===== src/rtl/wheel_cmd_scheduler.sv =====
// wheel_cmd_scheduler
//   Sequences the signed 8-bit wheel commands for the left/right PWM
//   converters. It accepts target pairs over a valid/ready handshake and
//   buffers one pending pair. Pending targets are applied at PWM frame
//   boundaries. The block also generates the shared 1 MHz tick enable and
//   runs a command watchdog.
//
//   Optional feature macro: WHEEL_SLEW_EN
//     defined   : each output moves at most STEP per frame toward its target
//     undefined : outputs take the target directly at the frame boundary
//
// Ports
//   clk            in   system clock, all state on rising edge
//   reset          in   asynchronous active-high reset
//   cmd_valid      in   new target pair offered
//   cmd_left       in   signed left target
//   cmd_right      in   signed right target
//   cmd_ready      out  pending buffer empty (accept = cmd_valid & cmd_ready)
//   one_MHz_enable out  one-clk pulse every TICK_DIV clocks
//   frame_strobe   out  one-clk pulse, first cycle new outputs are visible
//   left_cmd       out  signed command to left pwm_converter
//   right_cmd      out  signed command to right pwm_converter
//   timeout        out  watchdog expired, targets forced to zero
module wheel_cmd_scheduler #(
  parameter int unsigned TICK_DIV        = 65,
  parameter int unsigned FRAME_TICKS     = 20000,
  parameter int unsigned STEP            = 8,
  parameter int unsigned WATCHDOG_FRAMES = 25
) (
  input  logic       clk,
  input  logic       reset,
  input  logic       cmd_valid,
  input  logic [7:0] cmd_left,
  input  logic [7:0] cmd_right,
  output logic       cmd_ready,
  output logic       one_MHz_enable,
  output logic       frame_strobe,
  output logic [7:0] left_cmd,
  output logic [7:0] right_cmd,
  output logic       timeout
);

  localparam int unsigned TW = (TICK_DIV > 1) ? $clog2(TICK_DIV) : 1;
  localparam int unsigned FW = (FRAME_TICKS > 1) ? $clog2(FRAME_TICKS) : 1;
  localparam int unsigned WW = (WATCHDOG_FRAMES > 1) ? $clog2(WATCHDOG_FRAMES) : 1;

  localparam logic [TW-1:0] TICK_LAST  = TW'(TICK_DIV - 1);
  localparam logic [FW-1:0] FRAME_LAST = FW'(FRAME_TICKS - 1);
  localparam logic [WW-1:0] WD_LAST    = WW'(WATCHDOG_FRAMES - 1);

  typedef enum logic {
    ST_RUN,
    ST_TIMEOUT
  } state_t;

  state_t        state_q, state_d;
  logic [TW-1:0] tick_cnt_q, tick_cnt_d;
  logic [FW-1:0] frame_cnt_q, frame_cnt_d;
  logic [WW-1:0] wd_q, wd_d;
  logic          tick_en_q, tick_en_d;
  logic          strobe_q, strobe_d;
  logic          pend_full_q, pend_full_d;
  logic [7:0]    pend_l_q, pend_l_d;
  logic [7:0]    pend_r_q, pend_r_d;
  logic [7:0]    tgt_l_q, tgt_l_d;
  logic [7:0]    tgt_r_q, tgt_r_d;
  logic [7:0]    out_l_q, out_l_d;
  logic [7:0]    out_r_q, out_r_d;

  logic          tick;
  logic          boundary;
  logic          accept;
  logic [7:0]    eff_l;
  logic [7:0]    eff_r;

  // -128 has no positive counterpart, so it is folded onto -127.
  function automatic logic [7:0] clamp_cmd(input logic [7:0] v);
    clamp_cmd = (v == 8'h80) ? 8'h81 : v;
  endfunction

`ifdef WHEEL_SLEW_EN
  localparam logic signed [8:0] STEP_S = 9'(STEP);
  localparam logic [7:0]        STEP_U = 8'(STEP);

  // The difference is taken in 9 bits so that -127 -> 127 does not wrap.
  // When |diff| <= STEP the target is taken exactly, so the output never
  // overshoots and stays inside the target range.
  function automatic logic [7:0] slew_to(input logic [7:0] tgt,
                                         input logic [7:0] cur);
    logic signed [8:0] diff;
    diff = $signed({tgt[7], tgt}) - $signed({cur[7], cur});
    if (diff > STEP_S) begin
      slew_to = cur + STEP_U;
    end else if (diff < -STEP_S) begin
      slew_to = cur - STEP_U;
    end else begin
      slew_to = tgt;
    end
  endfunction
`endif

  always_comb begin
    tick     = (tick_cnt_q == TICK_LAST);
    boundary = tick && (frame_cnt_q == FRAME_LAST);
    accept   = cmd_valid && !pend_full_q;

    tick_cnt_d  = tick ? '0 : tick_cnt_q + TW'(1);
    frame_cnt_d = frame_cnt_q;
    if (tick) begin
      frame_cnt_d = (frame_cnt_q == FRAME_LAST) ? '0 : frame_cnt_q + FW'(1);
    end
    tick_en_d = tick;
    strobe_d  = boundary;

    state_d     = state_q;
    wd_d        = wd_q;
    pend_full_d = pend_full_q;
    pend_l_d    = pend_l_q;
    pend_r_d    = pend_r_q;
    tgt_l_d     = tgt_l_q;
    tgt_r_d     = tgt_r_q;
    out_l_d     = out_l_q;
    out_r_d     = out_r_q;

    // A pending pair promoted at this boundary already drives this
    // boundary's output step.
    eff_l = pend_full_q ? pend_l_q : tgt_l_q;
    eff_r = pend_full_q ? pend_r_q : tgt_r_q;

    if (boundary) begin
      if (pend_full_q) begin
        tgt_l_d     = pend_l_q;
        tgt_r_d     = pend_r_q;
        pend_full_d = 1'b0;
      end
`ifdef WHEEL_SLEW_EN
      out_l_d = slew_to(eff_l, out_l_q);
      out_r_d = slew_to(eff_r, out_r_q);
`else
      out_l_d = eff_l;
      out_r_d = eff_r;
`endif
    end

    // Accept only happens with pending empty, so it never collides with
    // the pending clear above.
    if (accept) begin
      pend_l_d    = clamp_cmd(cmd_left);
      pend_r_d    = clamp_cmd(cmd_right);
      pend_full_d = 1'b1;
    end

    case (state_q)
      ST_RUN: begin
        if (accept) begin
          wd_d = '0;
        end else if (boundary) begin
          if (wd_q == WD_LAST) begin
            state_d     = ST_TIMEOUT;
            wd_d        = '0;
            tgt_l_d     = '0;
            tgt_r_d     = '0;
            pend_full_d = 1'b0;
          end else begin
            wd_d = wd_q + WW'(1);
          end
        end
      end
      ST_TIMEOUT: begin
        tgt_l_d = '0;
        tgt_r_d = '0;
        wd_d    = '0;
        if (accept) begin
          state_d = ST_RUN;
        end
      end
      default: begin
        state_d = ST_RUN;
      end
    endcase
  end

  always_ff @(posedge clk or posedge reset) begin
    if (reset) begin
      state_q     <= ST_RUN;
      tick_cnt_q  <= '0;
      frame_cnt_q <= '0;
      wd_q        <= '0;
      tick_en_q   <= 1'b0;
      strobe_q    <= 1'b0;
      pend_full_q <= 1'b0;
      pend_l_q    <= '0;
      pend_r_q    <= '0;
      tgt_l_q     <= '0;
      tgt_r_q     <= '0;
      out_l_q     <= '0;
      out_r_q     <= '0;
    end else begin
      state_q     <= state_d;
      tick_cnt_q  <= tick_cnt_d;
      frame_cnt_q <= frame_cnt_d;
      wd_q        <= wd_d;
      tick_en_q   <= tick_en_d;
      strobe_q    <= strobe_d;
      pend_full_q <= pend_full_d;
      pend_l_q    <= pend_l_d;
      pend_r_q    <= pend_r_d;
      tgt_l_q     <= tgt_l_d;
      tgt_r_q     <= tgt_r_d;
      out_l_q     <= out_l_d;
      out_r_q     <= out_r_d;
    end
  end

  assign cmd_ready      = !pend_full_q;
  assign one_MHz_enable = tick_en_q;
  assign frame_strobe   = strobe_q;
  assign left_cmd       = out_l_q;
  assign right_cmd      = out_r_q;
  assign timeout        = (state_q == ST_TIMEOUT);

endmodule


===== config.mk =====
export PLATFORM = ihp-sg13g2
export DESIGN_NAME = wheel_cmd_scheduler
export DESIGN_NICKNAME = d
export VERILOG_FILES = /design/src/rtl/wheel_cmd_scheduler.sv
export SDC_FILE = /design/constraint.sdc
export NUM_CORES = 1
export LEC_CHECK = 0
export CORE_MARGIN = 18
export CORE_UTILIZATION = 51
export CTS_CLUSTER_SIZE = 4
export DETAILED_ROUTE_END_ITERATION = 8
export DONT_BUFFER_PORTS = 1
export PLACE_DENSITY_LB_ADDON = 0.08
export SYNTH_ARGS = -nofsm -noshare
export SYNTH_HDL_FRONTEND = slang
export SYNTH_SLANG_ARGS = --single-unit

===== constraint.sdc =====
create_clock -name clk -period 1.7 [get_ports clk]
set_input_delay 0.17 -clock clk [delete_from_list [all_inputs] [get_ports clk]]
set_output_delay 0.17 -clock clk [all_outputs]
set_load 0.1 [all_outputs]

==> results.md, run 1 <==
* Status: complete, but fails checks
* Failing checks: max-fanout violations
* Hold buffer count at CTS at 16
* # placed instances at 360
* Most frequent cells in the layout: 79 x dfrbpq_1, 43 x nand2_1, 38 x o21ai_1, 37 x buf_1, 32 x a21oi_1
* DR top layer: Metal4
* LEAKAGE at 358 nW
* Final period util at 90.4%
* Synth area leaders: dfrbpq_1 61%, o21ai_1 5.4%, nand2_1 4.9%, a21oi_1 4.6%, mux2_1 4.6%
* Total core area at 12200 sq um
* Antenna fix cells at 0
* Drt drc at 0
* # IOs at 39
* Delay-heaviest family, CP: simple AND/OR/NAND/NOR gates
* Wire length on Metal2 at between 5000 and 6000 um
* Post-synth top flop: dfrbpq_1
* 1st-pass router iterations at 4
* Drt initial violations at 140
* GPL Wtd Cong at 0.445
* Tightest Pin Transition at a little under 600 ps
* Largest net degree at the start of global routing at 17
* Hold Fails Final Rpt at 0
* Clock tree sinks at 79
* Netlist cell types at 29
* Cell Chain, Critical Path: or4_1 -> or4_1 -> or2_1 -> buf_4 -> buf_1 -> buf_1 -> o21ai_1
* Max transition margin at about three quarters
* Grt total ovfl at 0
* Vias in the first global route at 2534
* Fin cells at roughly 390
* Post-cts resize count at 0
* Dpl cell area at 6520 sq um
* Final Cell Area at 7180 sq um
* CP Capture Type: flip-flop
* Max-cap check violation count at 0
* Fmax at 650 MHz
* P&R area growth vs syn at 12.7%
* Start point of the critical path: tick_cnt_q[0]$_DFF_PP0_
* CTS tree: done
* CTS root buf: buf_4
* Commonest non-fill, non-tap cell in the layout: dfrbpq_1
* DR WL Metal4 at 116 um
* Setup slack, reg-to-reg at 160 ps
* Clock-pin slew on the worst setup and hold paths at around 30 ps
* WS Path Type: reg2reg
* Clk Latency, worst-skew pair at 330 ps
* Slew Limit Fails at 0
* Max-fanout violation count at 1
* Total track usage at 6.72%
* Critical Path RT at ~1900 ps
* CP Max Fanout at 8
* Pwr per Cell Area at between 500 and 600 nW/um^2
* Initial Utilization at 52.2%
* Hold_sp: cmd_right[3]
* Nets at 414
* Post-synth design cell area at ~6400 sq um
* Std cell rows at 29
* TAP cells at 0
* Post-Syn Area per Cell at 18.9 sq um
* RSZ-0062 raised after global routing: no
* Hold Crit Class: in2reg
* H-tree depth at 4
* Total CTS buffers at 17
* Die area at 21800 sq um
* Crit path DAT at 1740 ps
* Drt wl/cell at 25.0 um
* Critical Path Max Stage Delay at 270 ps
* Mapped Nets at about 360
* Share of post-route cells with drive strength above 1 at 5.84%
* Post-route ant nets at 0
* WP buf/inv at 3
* Flops & latches, synth at 79
* Die width at 148 um
* Syn Inst Count at approximately 340
* Total chip power at 4.21 mW
* First-pass GRT wire length at about 16000 um
* Setup_tns at 0 ps
* Min Tclk post-route at 1540 ps
* Total setup buffers inserted after CTS at 0
* Register area share after synthesis at 60.8%
* Vias at 2419
* Crit start category: flip-flop
* Max clock buf depth at 2
* Finish-stage setup viols at 0
* Die height at 148 um
* Routed length on Metal3 at 4250 um
* Area share of the largest cell type after synthesis at about three fifths
* Max Clock Skew at 3.35 ps
* Final WL at roughly 9800 um
* Syn. warnings at 1
* DR vias/cell at 6.14
* Port Buf Inserts at 0
* Yosys top cell by area: dfrbpq_1
* Crit Reg-Reg Startpoint: tick_cnt_q[0]$_DFF_PP0_
* CP max stage cell: or4_1
* Post-detail-place hpwl at 7100 um
* Number of antenna violations at the first check in global routing at 0
* Max VDD drop at 7.08 mV
## area by class of cell
cell class              count  area, sq um
fillers                   619         5030
clock buffers              17          392
repair buffers             54          544
clock inverters             1         5.44
multi-input cells         223         2250
inverters                  20          116
flip-flops and latches     79         3870
## state kept, by name, indices dropped and copies added, names as in the netlist
signal	count
tgt_l_q	8
pend_l_q	8
pend_full_q	1
tgt_r_q	8
left_cmd	8
right_cmd	8
tick_cnt_q	7
one_MHz_enable	1
frame_strobe	1
wd_q	5
frame_cnt_q	15
pend_r_q	8
timeout	1
## metrics by stage
stage	hold slack, ps	utilization (%)	setup slack (ps)
finish	28.9	58.8	162
detailed placement	285	53.4	170
CTS	18.3	58.8	164
global placement	279	53.4	221
global route	14.5	58.8	27.5
floorplan	268	-	374
## worst min-delay path, cell delays in order
cell	delay [ps]
nor4_1	30
a21oi_1	70
a21oi_1	60
## cell families (layout without fill, tap and decap cells)
kind of cell / count (synthesis) / after routing / synth area share (%)
flip-flops: 79 / 79 / 60.8
multiplexers: 16 / 16 / 4.56
AND/OR/NAND/NOR: 117 / 117 / 16.2
AO/OA/AOI/OAI: 71 / 71 / 10.2
buffers and inverters: 34 / 92 / 3.90
XOR/XNOR: 19 / 19 / 4.33
## metal layers
metal   GRT usage [%]  vias up
Metal1              -     1321
Metal2           17.4     1064
Metal3           10.3       34
Metal4              0        0
Metal5              0        -
## worst paths after layout
check | cells past startpoint | endpoint
worst min-delay path | 3 | pend_r_q[0]$_DFFE_PP0P_
worst max register to register | 7 | left_cmd[4]$_DFFE_PP0P_
worst min register to register | 1 | tick_cnt_q[5]$_DFF_PP0_
min in group asynchronous | 2 | tgt_r_q[1]$_DFF_PP0_
worst max-delay path | 7 | left_cmd[4]$_DFFE_PP0P_
max in group asynchronous | 3 | pend_l_q[4]$_DFFE_PP0P_
## synth_stat cells, drive strengths merged, types with 5 or more instances
cell and number:
and2 7, nor4 7, buf 14, nand4 5, inv 20, nor3 6
a21oi 32, nand3 6, nand2 43, o21ai 38, nand2b 5, nor2 24
dfrbpq 79, mux2 16, xor2 6, xnor2 13
## report_power, final
part,internal (mW),switching (mW)
clock network,0.710,0.462
registers,2.69,0.0697
logic,0.145,0.134
total,3.55,0.665
Power figures use the tool's default switching activity.
==> inputs of run 2 (changes only) <==
Settings changed: BUFFER_PORTS_ARGS set to -buffer_cell sg13g2_buf_2, CORE_MARGIN 18 to not set, DONT_BUFFER_PORTS 1 to not set, SETUP_SLACK_MARGIN set to 0.5.
==> run 2 against run 1 <==
Effect of this change: critical path type unchanged; cell area is 8.3% higher; the run still ends with max-fanout violations unresolved; worst setup slack better by 220 ps; first-iteration DRC count is 5.7% lower; combinational power hardly changed; fmax is 16% higher; global-route usage is 0.20 points higher; total power is 2.9% higher.
==> results.md, run 2 (synthesis results as in run 1) <==
* Fmax at ~760 MHz
* Slew Limit Fails at 0
* Number of antenna violations at the first check in global routing at 0
* TAP cells at 0
* Max clock buf depth at 2
* Total core area at 12200 sq um
* Final Cell Area at 7770 sq um
* Largest register FFs at 15
* Routed length on Metal3 at 4340 um
* Max-cap check violation count at 0
* 1st-pass router iterations at 6
* Crit Reg-Reg Startpoint: tick_cnt_q[2]$_DFF_PP0_
* Port Buf Inserts at 38
* Largest register by flop count: frame_cnt_q
* Wire length on Metal2 at ~5800 um
* Max transition margin at between 80% and 90%
* Start point of the critical path: tick_cnt_q[2]$_DFF_PP0_
* Worst r2r dst: tgt_r_q[0]$_DFF_PP0_
* Final WL at 10300 um
* Clock-pin slew on the worst setup and hold paths at ~30 ps
* Finish-stage setup viols at 0
* Worst setup path end: tgt_r_q[0]$_DFF_PP0_
* Initial Utilization at approximately 52%
* Status: complete, but fails checks
* Std cell rows at 29
* Nets at 454
* Drt drc at 0
* Drt wl/cell at 23.0 um
* DR vias/cell at 5.91
* DR WL Metal4 at 169 um
* Post-detail-place hpwl at 7440 um
* DR top layer: Metal5
* Largest net degree at the start of global routing at 17
* Hold Crit Class: in2reg
* Drt initial violations at ~130
* Max-fanout violation count at 1
* RSZ-0062 raised after global routing: yes
* WS Path Type: reg2reg
* Dpl cell area at 6870 sq um
* First-pass GRT wire length at 16700 um
* Commonest non-fill, non-tap cell in the layout: dfrbpq_1
* GPL Wtd Cong at 0.455
* Die area at 21500 sq um
* Die width at 147 um
* Critical Path RT at ~1900 ps
* Pwr per Cell Area at 557 nW/um^2
* Antenna fix cells at 0
* Layout fillers at around 600
* # IOs at 39
* Vias in the first global route at 2677
* CP Capture Type: flip-flop
* Clk Latency, worst-skew pair at 340 ps
* P&R area growth vs syn at 22.1%
* Die height at 147 um
* Final period util at between 70 and 80%
* Min Tclk post-route at ~1300 ps
* Clock tree sinks at 79
* Vias at 2641
* Reg2Reg Depth at 6
* Most frequent cells in the layout: 74 x dfrbpq_1, 47 x buf_1, 47 x buf_2, 43 x nand2_1, 38 x o21ai_1
* Max Clock Skew at 5.77 ps
* Setup_tns at 0 ps
* Share of post-route cells with drive strength above 1 at ~22%
* Total CTS buffers at 17
* CTS root buf: buf_4
* Crit path DAT at approximately 1500 ps
* CTS tree: done
* Tightest Pin Transition at slightly below 400 ps
* Crit start category: flip-flop
* H-tree depth at 4
* LEAKAGE at 331 nW
* CP Max Fanout at 8
* Hold Fails Final Rpt at 0
* Failing checks: max-fanout violations
* Setup slack, reg-to-reg at roughly 380 ps
* Post-route ant nets at 0
* Max VDD drop at 12.5 mV
* Grt total ovfl at 0
* Total track usage at 6.92%
[run 2: changes by cell type in the layout (fill, tap and decap cells not counted), sizes merged]
cell	delta
buf	+68
dlygate4sd3	-15
[run 2: how the worst min path moves through the flow]
stage                     slack [ps]                      from  cells past startpoint                  endpoint
after global routing               3               cmd_left[3]                      2   pend_l_q[3]$_DFFE_PP0P_
after CTS                         20              cmd_right[0]                      3   pend_r_q[0]$_DFFE_PP0P_
after detailed placement         270  right_cmd[3]$_DFFE_PP0P_                      2  right_cmd[3]$_DFFE_PP0P_
after global placement           270   left_cmd[5]$_DFFE_PP0P_                      2   left_cmd[5]$_DFFE_PP0P_
after floorplan                  260   tick_cnt_q[1]$_DFF_PP0_                      1   tick_cnt_q[1]$_DFF_PP0_
final                             30              cmd_right[0]                      3   pend_r_q[0]$_DFFE_PP0P_
[run 2: timing repair]
| action | CTS | global route |
|---|---|---|
| resized for setup | 38 | 12 |
| setup buffers | 12 | 3 |
| hold endpoints to repair | 0 | 1 |
| endpoints found under the setup margin | 53 | 58 |
| hold buffers | 0 | 1 |
| pin swaps | 13 | 12 |
[run 2: worst max-delay path: stages, from the launching register on]
cell and delay [ps]:
dfrbpq_2 180, or4_1 210, or4_1 230, or2_2 210, o21ai_1 150, buf_4 160
o21ai_1 60
[run 2: area by class of cell]
cell class | instances | area [sq um] | share of cell area (%)
Clock buffer | 30 | 486 | 6.26
Clock inverter | 1 | 5.44 | 0.0700
Inverter | 20 | 125 | 1.61
Multi-Input combinational cell | 223 | 2310 | 29.7
Sequential cell | 79 | 3880 | 49.9
Timing Repair Buffer | 94 | 971 | 12.5
[run 2: where the power goes]
group / internal, mW / switching (mW)
registers: 2.69 / 0.0744
logic: 0.146 / 0.135
clock network: 0.797 / 0.487
total: 3.63 / 0.696
[run 2: stage by stage]
stage          setup slack, ps  instances  hold slack [ps]  util (%)  power [mW]
2_1_floorplan              434        336              261         -        2.97
3_3_place_gp               223        400              271      56.3        3.06
3_5_place_dp               214        400              275      56.3        3.07
4_1_cts                    382        443             18.4      62.6        4.36
5_1_grt                    317        447             2.93      63.7        4.49
6_report                   377        447             28.9      63.7        4.33
[run 2: per-layer routing]
layer,vias to the layer above,track usage (%)
Metal1,1419,-
Metal2,1176,18.5
Metal3,44,10.1
Metal4,2,0.129
Metal5,-,0
==> inputs of run 3 (changes only) <==
Settings changed: ABC_AREA set to 1.
Clock period 1.7 ns to 1.21 ns, I/O delays scaled along.
==> run 3 against run 2 <==
Effect of this change: the flow still finishes with violations (max-fanout violations); first-iteration DRC count rose by 91%; highest routed layer is now Metal4; final cell count up 44%; wire length increased by 42%.
==> results.md, run 3 <==
* Vias at approximately 3.6k
* Largest net degree at the start of global routing at 17
* Drt initial violations at approximately 250
* Most common cell in the synthesized netlist: dfrbpq_1
* Total track usage at about 8.0%
* Pwr per Cell Area at 523 nW/um^2
* Netlist cell types at 27
* Largest register FFs at 15
* Post-synth top flop: dfrbpq_1
* Max-cap check violation count at 0
* Tightest Pin Transition at 251 ps
* Commonest non-fill, non-tap cell in the layout: buf_1
* Nets at 654
* Total CTS buffers at 17
* RSZ-0062 raised after global routing: yes
* Flops & latches, synth at 79
* Hold path depth at 4
* Drt drc at 0
* First-pass GRT wire length at 21600 um
* Max clock buf depth at 2
* 1st-pass router iterations at 4
* Clock tree sinks at 79
* Area share of the largest cell type after synthesis at between 50% and 60%
* Slew Limit Fails at 0
* DR vias/cell at 5.52
* Clk Latency, worst-skew pair at between 300 and 400 ps
* Post-route ant nets at 0
* P&R area growth vs syn at 47.4%
* Total chip power at 5.43 mW
* Antenna fix cells at 0
* Mapped Nets at 471
* # IOs at 39
* Grt total ovfl at 0
* LEAKAGE at about 280 nW
* Status: complete, but fails checks
* Most frequent cells after synthesis: 79 x dfrbpq_1, 74 x nor2_1, 63 x inv_1, 63 x nand2_1, 44 x o21ai_1
* Max-fanout violation count at 1
* Die area at 23300 sq um
* Port Buf Inserts at 38
* Yosys top cell by area: dfrbpq_1
* Number of antenna violations at the first check in global routing at 0
* Die height at 153 um
* Critical Path RT at approximately 1400 ps
* Share of post-route cells with drive strength above 1 at 38.9%
* Failing checks: max-fanout violations
* Most frequent cells in the layout: 93 x buf_1, 55 x inv_1, 44 x o21ai_1, 44 x buf_8, 42 x nand2_2
* Routed length on Metal3 at 5730 um
* GPL Wtd Cong at 0.492
* Fin util at about four fifths
* Synth area leaders: dfrbpq_1 55%, nor2_1 7.6%, nand2_1 6.5%, o21ai_1 5.7%, inv_1 4.9%
* Clock-pin slew on the worst setup and hold paths at 40 ps
* CTS root buf: buf_4
* Fmax at 839 MHz
* Largest register by flop count: frame_cnt_q
* Max Clock Skew at 3.72 ps
* Total core area at approximately 13000 sq um
* Crit path DAT at 1410 ps
* CP Capture Type: flip-flop
* Hold Crit Class: in2reg
* Crit start category: flip-flop
* Max VDD drop at ~15 mV
* Reg2Reg Depth at 10
* Finish-stage setup viols at 0
* TAP cells at 0
* Post-detail-place hpwl at slightly below 9000 um
* Hold Fails Final Rpt at 0
* Final WL at 14600 um
* Post-Syn Area per Cell at 15.6 sq um
* DR WL Metal4 at 659 um
* Syn Inst Count at approximately 450
* Final period util at 98.5%
* Min Tclk post-route at 1190 ps
* Std cell rows at 30
* Post-synth design cell area at 7050 sq um
* WS Path Type: reg2reg
* Initial Utilization at between 50 and 60%
* Syn. warnings at 1
* Drt wl/cell at 22.6 um
* Vias in the first global route at 3496
* Register area share after synthesis at 54.9%
* Max transition margin at between 80% and 90%
* CP Max Fanout at 6
* H-tree depth at 4
* CTS tree: done
* Wire length on Metal2 at ~8200 um
* Die width at ~150 um
[run 3: changes by cell type after synthesis, moves of 5 or more]
cell     change
mux2_1      -10
nand2_2     +16
nor2b_1     +23
buf_8        +5
nor2_1      +50
and2_1       -7
a21oi_1     -25
inv_1       +44
o21ai_1      +6
nand2_1     +20
nor2_2       +7
nand3_1     +10
[run 3: metal layers]
metal   track usage (%)  part of all wire (%)  vias up
Metal2             21.2                    56     1613
Metal3             12.1                    39       93
Metal4                0                   4.5        0
Metal1                -                     -     1852
Metal5                0                     0        -
[run 3: through the flow]
stage	setup slack (ps)	instances	cell area (sq um)	TNS (ps)	hold WS [ps]
6_report	18.7	645	10400	0	25.5
5_1_grt	-53.7	645	10400	-718	18.5
2_1_floorplan	136	452	7240	0	242
3_5_place_dp	33.3	520	7720	0	274
4_1_cts	127	611	9650	0	2.19
3_3_place_gp	62.5	520	7720	0	269
[run 3: logic make-up after synthesis]
kind of cell    count (synthesis)  synth area share, %
xor+xnor                       12                 2.47
compound gates                 54                 7.02
buf+inv                        80                 7.98
mux                             6                 1.54
flops                          79                 54.9
simple gates                  221                 26.1
[run 3: cell type report]
cell class	count	area (sq um)
fill	526	2890
multi-input combinational	293	2910
sequential	79	3940
clock inverter	1	5.44
inverter	65	405
clock buffer	28	472
timing repair buffer	179	2660
[run 3: timing repair]
action                                  in CTS  in global routing
pin swaps                                   17                 35
endpoints found under the setup margin      96                 96
hold buffers                                16                  0
setup buffers                               46                 34
hold endpoints to repair                    16                  0
resized for setup                          139                 83
[run 3: worst paths after layout]
kind	startpoint	slack [ps]	end
worst max-delay path	frame_cnt_q[13]$_DFFE_PP0P_	20	tgt_l_q[7]$_DFF_PP0_
worst min-delay path	cmd_left[1]	30	pend_l_q[0]$_DFFE_PP0P_
worst max register to register	frame_cnt_q[13]$_DFFE_PP0P_	20	tgt_l_q[7]$_DFF_PP0_
worst min register to register	tick_cnt_q[0]$_DFF_PP0_	280	tick_cnt_q[0]$_DFF_PP0_
max in group asynchronous	reset	770	tgt_l_q[0]$_DFF_PP0_
min in group asynchronous	reset	120	tgt_r_q[5]$_DFF_PP0_
[run 3: critical path: stages, from the launching register on]
cell      delay [ps]
dfrbpq_2         190
nor2_2            70
buf_1             90
nand3_1          120
nor2b_2           70
nand3_1          140
buf_8            130
buf_8             80
nor2b_1           80
nor2_1            50
nor2_1            50
[run 3: power breakdown]
group	internal, mW	switching, mW
clock	1.10	0.720
sequential	3.50	0
combinational	0.0528	0.0542
